**config.mk**
```make
export PLATFORM = asap7
export DESIGN_NAME = fir_xifu_offload
export DESIGN_NICKNAME = d
export VERILOG_FILES = /design/src/rtl/fir_xifu_offload.sv
export SDC_FILE = /design/constraint.sdc
export NUM_CORES = 1
export LEC_CHECK = 0
export BUFFER_PORTS_ARGS = -buffer_cell BUFx4_ASAP7_75t_R
export CORE_ASPECT_RATIO = 0.9
export CORE_MARGIN = 1
export CORE_UTILIZATION = 60
export CORNER = WC
export CTS_CLUSTER_SIZE = 20
export DETAILED_ROUTE_END_ITERATION = 16
export GPL_TIMING_DRIVEN = 0
export PLACE_DENSITY = 0.82
export SLEW_MARGIN = 40
export SYNTH_ARGS = -nofsm -noshare
export SYNTH_HDL_FRONTEND = slang
export SYNTH_SLANG_ARGS = --single-unit
```
**constraint.sdc**
```tcl
# times in ps, capacitances in fF
create_clock -name clk_i -period 840 [get_ports clk_i]
set_input_delay 84 -clock clk_i [delete_from_list [all_inputs] [get_ports clk_i]]
set_output_delay 84 -clock clk_i [all_outputs]
set_load 1 [all_outputs]
```
**src/rtl/fir_xifu_offload.sv**
```systemverilog
// fir_xifu_offload: core-side XIF initiator. It buffers instructions in a FIFO, issues them one at a time,
// and sends exactly one in-order commit (or kill) for every issue handshake.
module fir_xifu_offload #(
    parameter int DEPTH = 4,
    parameter int ID_W  = 4
) (
    input  logic            clk_i,
    input  logic            rst_i,
    input  logic            clear_i,
    input  logic            instr_valid_i,
    output logic            instr_ready_o,
    input  logic [31:0]     instr_i,
    input  logic [31:0]     rs0_i,
    input  logic [31:0]     rs1_i,
    output logic            issue_valid_o,
    input  logic            issue_ready_i,
    output logic [31:0]     issue_instr_o,
    output logic [31:0]     issue_rs0_o,
    output logic [31:0]     issue_rs1_o,
    output logic [ID_W-1:0] issue_id_o,
    input  logic            issue_accept_i,
    input  logic            issue_writeback_i,
    input  logic            issue_loadstore_i,
    output logic            commit_valid_o,
    output logic [ID_W-1:0] commit_id_o,
    output logic            commit_kill_o,
    output logic            resp_valid_o,
    output logic            resp_accept_o,
    output logic            resp_writeback_o,
    output logic            resp_loadstore_o,
    output logic [ID_W-1:0] resp_id_o
);
    localparam int AW = $clog2(DEPTH);
    typedef enum logic [1:0] {IDLE, ISSUE, COMMIT} state_t;
    state_t state, state_nx;
    logic [31:0] mem_instr [DEPTH];
    logic [31:0] mem_rs0 [DEPTH];
    logic [31:0] mem_rs1 [DEPTH];
    logic [AW-1:0] wr_ptr, rd_ptr;
    logic [AW:0] count, count_nx;
    logic [ID_W-1:0] id_cnt, rid_q;
    logic acc_q, wb_q, ls_q, kill_q;
    logic push, hs;
    assign instr_ready_o = count != (AW+1)'(DEPTH);
    assign push = instr_valid_i & instr_ready_o & ~clear_i;
    assign hs = issue_valid_o & issue_ready_i;
    always_comb count_nx = clear_i ? '0 : count + (AW+1)'(push) - (AW+1)'(hs);
    // Leaving IDLE/COMMIT looks at the post-update count so a push is issued the very next cycle.
    always_comb state_nx = (state == ISSUE) ? (hs ? COMMIT : clear_i ? IDLE : ISSUE)
                                            : (count_nx != '0 ? ISSUE : IDLE);
    always_ff @(posedge clk_i) begin
        if (push) begin
            mem_instr[wr_ptr] <= instr_i;
            mem_rs0[wr_ptr]   <= rs0_i;
            mem_rs1[wr_ptr]   <= rs1_i;
        end
    end
    always_ff @(posedge clk_i or posedge rst_i) begin
        if (rst_i) begin
            state          <= IDLE;
            issue_valid_o  <= 1'b0;
            commit_valid_o <= 1'b0;
            resp_valid_o   <= 1'b0;
            count          <= '0;
            wr_ptr         <= '0;
            rd_ptr         <= '0;
            id_cnt         <= '0;
            rid_q          <= '0;
            acc_q          <= 1'b0;
            wb_q           <= 1'b0;
            ls_q           <= 1'b0;
            kill_q         <= 1'b0;
        end else begin
            state          <= state_nx;
            issue_valid_o  <= state_nx == ISSUE;
            commit_valid_o <= state_nx == COMMIT;
            resp_valid_o   <= state_nx == COMMIT;
            count          <= count_nx;
            wr_ptr         <= clear_i ? '0 : wr_ptr + AW'(push);
            rd_ptr         <= clear_i ? '0 : rd_ptr + AW'(hs);
            if (hs) begin
                id_cnt <= id_cnt + ID_W'(1);
                rid_q  <= id_cnt;
                acc_q  <= issue_accept_i;
                wb_q   <= issue_writeback_i;
                ls_q   <= issue_loadstore_i;
                kill_q <= clear_i;
            end
        end
    end
    assign issue_instr_o    = issue_valid_o ? mem_instr[rd_ptr] : '0;
    assign issue_rs0_o      = issue_valid_o ? mem_rs0[rd_ptr] : '0;
    assign issue_rs1_o      = issue_valid_o ? mem_rs1[rd_ptr] : '0;
    assign issue_id_o       = issue_valid_o ? id_cnt : '0;
    // A flush during the commit cycle still emits the commit, but as a kill.
    assign commit_id_o      = commit_valid_o ? rid_q : '0;
    assign commit_kill_o    = commit_valid_o & (~acc_q | kill_q | clear_i);
    assign resp_accept_o    = acc_q;
    assign resp_writeback_o = wb_q;
    assign resp_loadstore_o = ls_q;
    assign resp_id_o        = rid_q;
endmodule

```
==> impl_metrics.tcl <==
set metrics [dict create \
    finalSetupViolCount 0 \
    syn_avg_cell_area_um2 0.122 \
    setup_tns_ps 0 \
    drcViolationCount 0 \
    grtUsageTotal_pct 15.5 \
    dieArea_um2 577 \
    cp_data_arrival_time_ps 614 \
    place.port_buffers 218 \
    rsz0062_at_grt "false" \
    cts_buffers 24 \
    finalMaxSlewViolations 0 \
    antennaDiodeCount 0 \
    status "finished, final reports clean" \
    tightest_slew_ps 163 \
    fin_area_um2 327 \
    cts_resized 0 \
    path_clk_slew_ps 23 \
    drt-total-wl_um 7740 \
    overflow 0 \
    maxSlewHeadroom_pct 49.2 \
    final_common_cell "INVx1" \
    drive_gt1_share_pct 42.5 \
    worstHoldPathType "in -> reg" \
    final_cells 2806 \
    crit_path_end_kind "primary output" \
    leakage_uw 4.28 \
    worstSetupStartpointType "flip-flop" \
    via_count 23764 \
    postCtsSetupBuffers 0 \
    root_buffer "BUFx8" \
    synthesis.area_um2 291 \
    die-width_um 25.2 \
    fmax_ghz 1.43 \
    cts_max_level 1 \
    whs_ps 6.42 \
    ys_ff_latch 405 \
    syn_to_final_growth_pct 12.6 \
    via_per_inst 8.47 \
    max_cap_viol_count 0 \
    finalHoldViolCount 0 \
    synth_cell_types 30 \
    cts_num_sinks 405 \
    antenna_left 0 \
    dp.final_hpwl_um 5640 \
    fin_crit_ps 698 \
    yosys_warnings 1 \
    io-pin-count 220 \
    final_cell_mix "INVx1, DFFHQNx1, AND4x1, BUFx4" \
    hold_path_depth 3 \
    ys_seq_area_share_pct 41.2 \
    core_um2 482 \
    powerDensity_nw_per_um2 6350 \
    clock_skew_ps 15.6 \
    std_cell_rows 77 \
    globalplace.congestion 0.605 \
    post_drt_wl_per_cell_um 2.76 \
    place_area_um2 319 \
    r2r_cells 11 \
    cts_max_path_buffers 3 \
    finalCritPeriodShare_pct 83.1 \
    clk_latency_ps 137 \
    required_ps 756 \
    cts_tree "done" \
    fin_nets 2751 \
    dp_cells 2769 \
    firstDrtPassIters 4 \
    syn_inst 2377 \
    grt_max_degree 22 \
    start_util_pct 60.4 \
    drt_iter0_drc 751 \
    vdd_drop_max_mv 2.29 \
    crit_fanout 10 \
    die_height_um 22.9 \
    worst-setup-path-type "reg -> out" \
    grt_pass1_vias 21240 \
    grt_pass1_wl_um 11600 \
    hold_buffers 5 \
]
where the power goes:
part	switching (uW)	internal, uW
Combinational	405	499
Sequential	88.1	771
Clock	152	161
Total	645	1430
registers in the layout, indices dropped and copies added (netlist names), 2 cells and up:
name,count
mem_rs1,128
mem_rs0,128
mem_instr,128
rd_ptr,2
count,3
wr_ptr,2
resp_id_o,4
id_cnt,4
layer usage:
metal	routed length (um)	up-vias	track usage, %
M7	0	-	0
M4	1180	256	4.65
M1	-	8676	-
M2	2680	12580	37.2
M6	0	2	0
M3	3600	2246	30.6
M5	274	4	3.31
metrics by stage:
step                      power (uW)  utilization, %  setup slack, ps
after floorplan                 1530               -              236
after global placement          1760            66.1              166
after detailed placement        1770            66.1              157
after CTS                       2070            68.0              148
after global routing            2140            68.0              130
final                           2080            68.0              142
cells in the mapped netlist, drive strengths merged:
cell type,number,area (um^2)
INV,404,17.7
DFFHQN,384,112
AO21,294,28.8
AND4,289,29.5
BUF,249,19.5
OA21,201,20.5
NAND2,196,17.1
OA211,193,22.5
OR4,96,9.80
DFFASRHQN,21,7.96
NOR2,11,0.962
AND3,7,0.612
OR3,6,0.525
XNOR2,5,0.802
AND2,4,0.408
AOI21,4,0.467
OR2,3,0.262
XOR2,3,0.481
AO211,1,0.233
AO221,1,0.146
AOI211,1,0.175
FA,1,0.204
OA33,1,0.146
OAI21,1,0.117
TIEHI,1,0.0437
final timing paths:
| check | start | end | slack [ps] |
|---|---|---|---|
| hold reg to reg | resp_id_o[1]$_DFFE_PP0P_ | resp_id_o[1]$_DFFE_PP0P_ | 95 |
| setup / recovery | state[0]$_DFF_PP0_ | issue_rs0_o[29] | 142 |
| hold / removal | clear_i | wr_ptr[1]$_DFF_PP0_ | 6 |
| setup reg to reg | count[0]$_DFF_PP0_ | state[0]$_DFF_PP0_ | 145 |
| min in group asynchronous | rst_i | resp_accept_o$_DFFE_PP0P_ | 17 |
| max in group asynchronous | rst_i | state[0]$_DFF_PP0_ | 777 |
cell families after synthesis:
kind of cell    count (synthesis)  synth area share (%)
buf+inv                       653                  12.8
fa+ha+maj                       1                0.0702
xor+xnor                        8                 0.441
compound gates                697                  25.1
other cells                     1                0.0150
flops                         405                  41.2
simple gates                  612                  20.4
area by class of cell:
cell class	count	area, um^2
Tap cell	154	4.49
Clock inverter	1	0.350
Timing Repair Buffer	223	22.6
Fill cell	2479	154
Clock buffer	31	8.19
Sequential cell	405	120
Buffer	249	19.5
Tie cell	21	0.919
Inverter	404	17.7
Multi-Input combinational cell	1318	134
worst max-delay path: stages, from the launching register on:
cell	delay [ps]
DFFASRHQNx1	85
BUFx2	53
INVx1	76
BUFx2	93
BUFx2	75
OA21x2	52
BUFx4	38
Power figures use the tool's default switching activity.
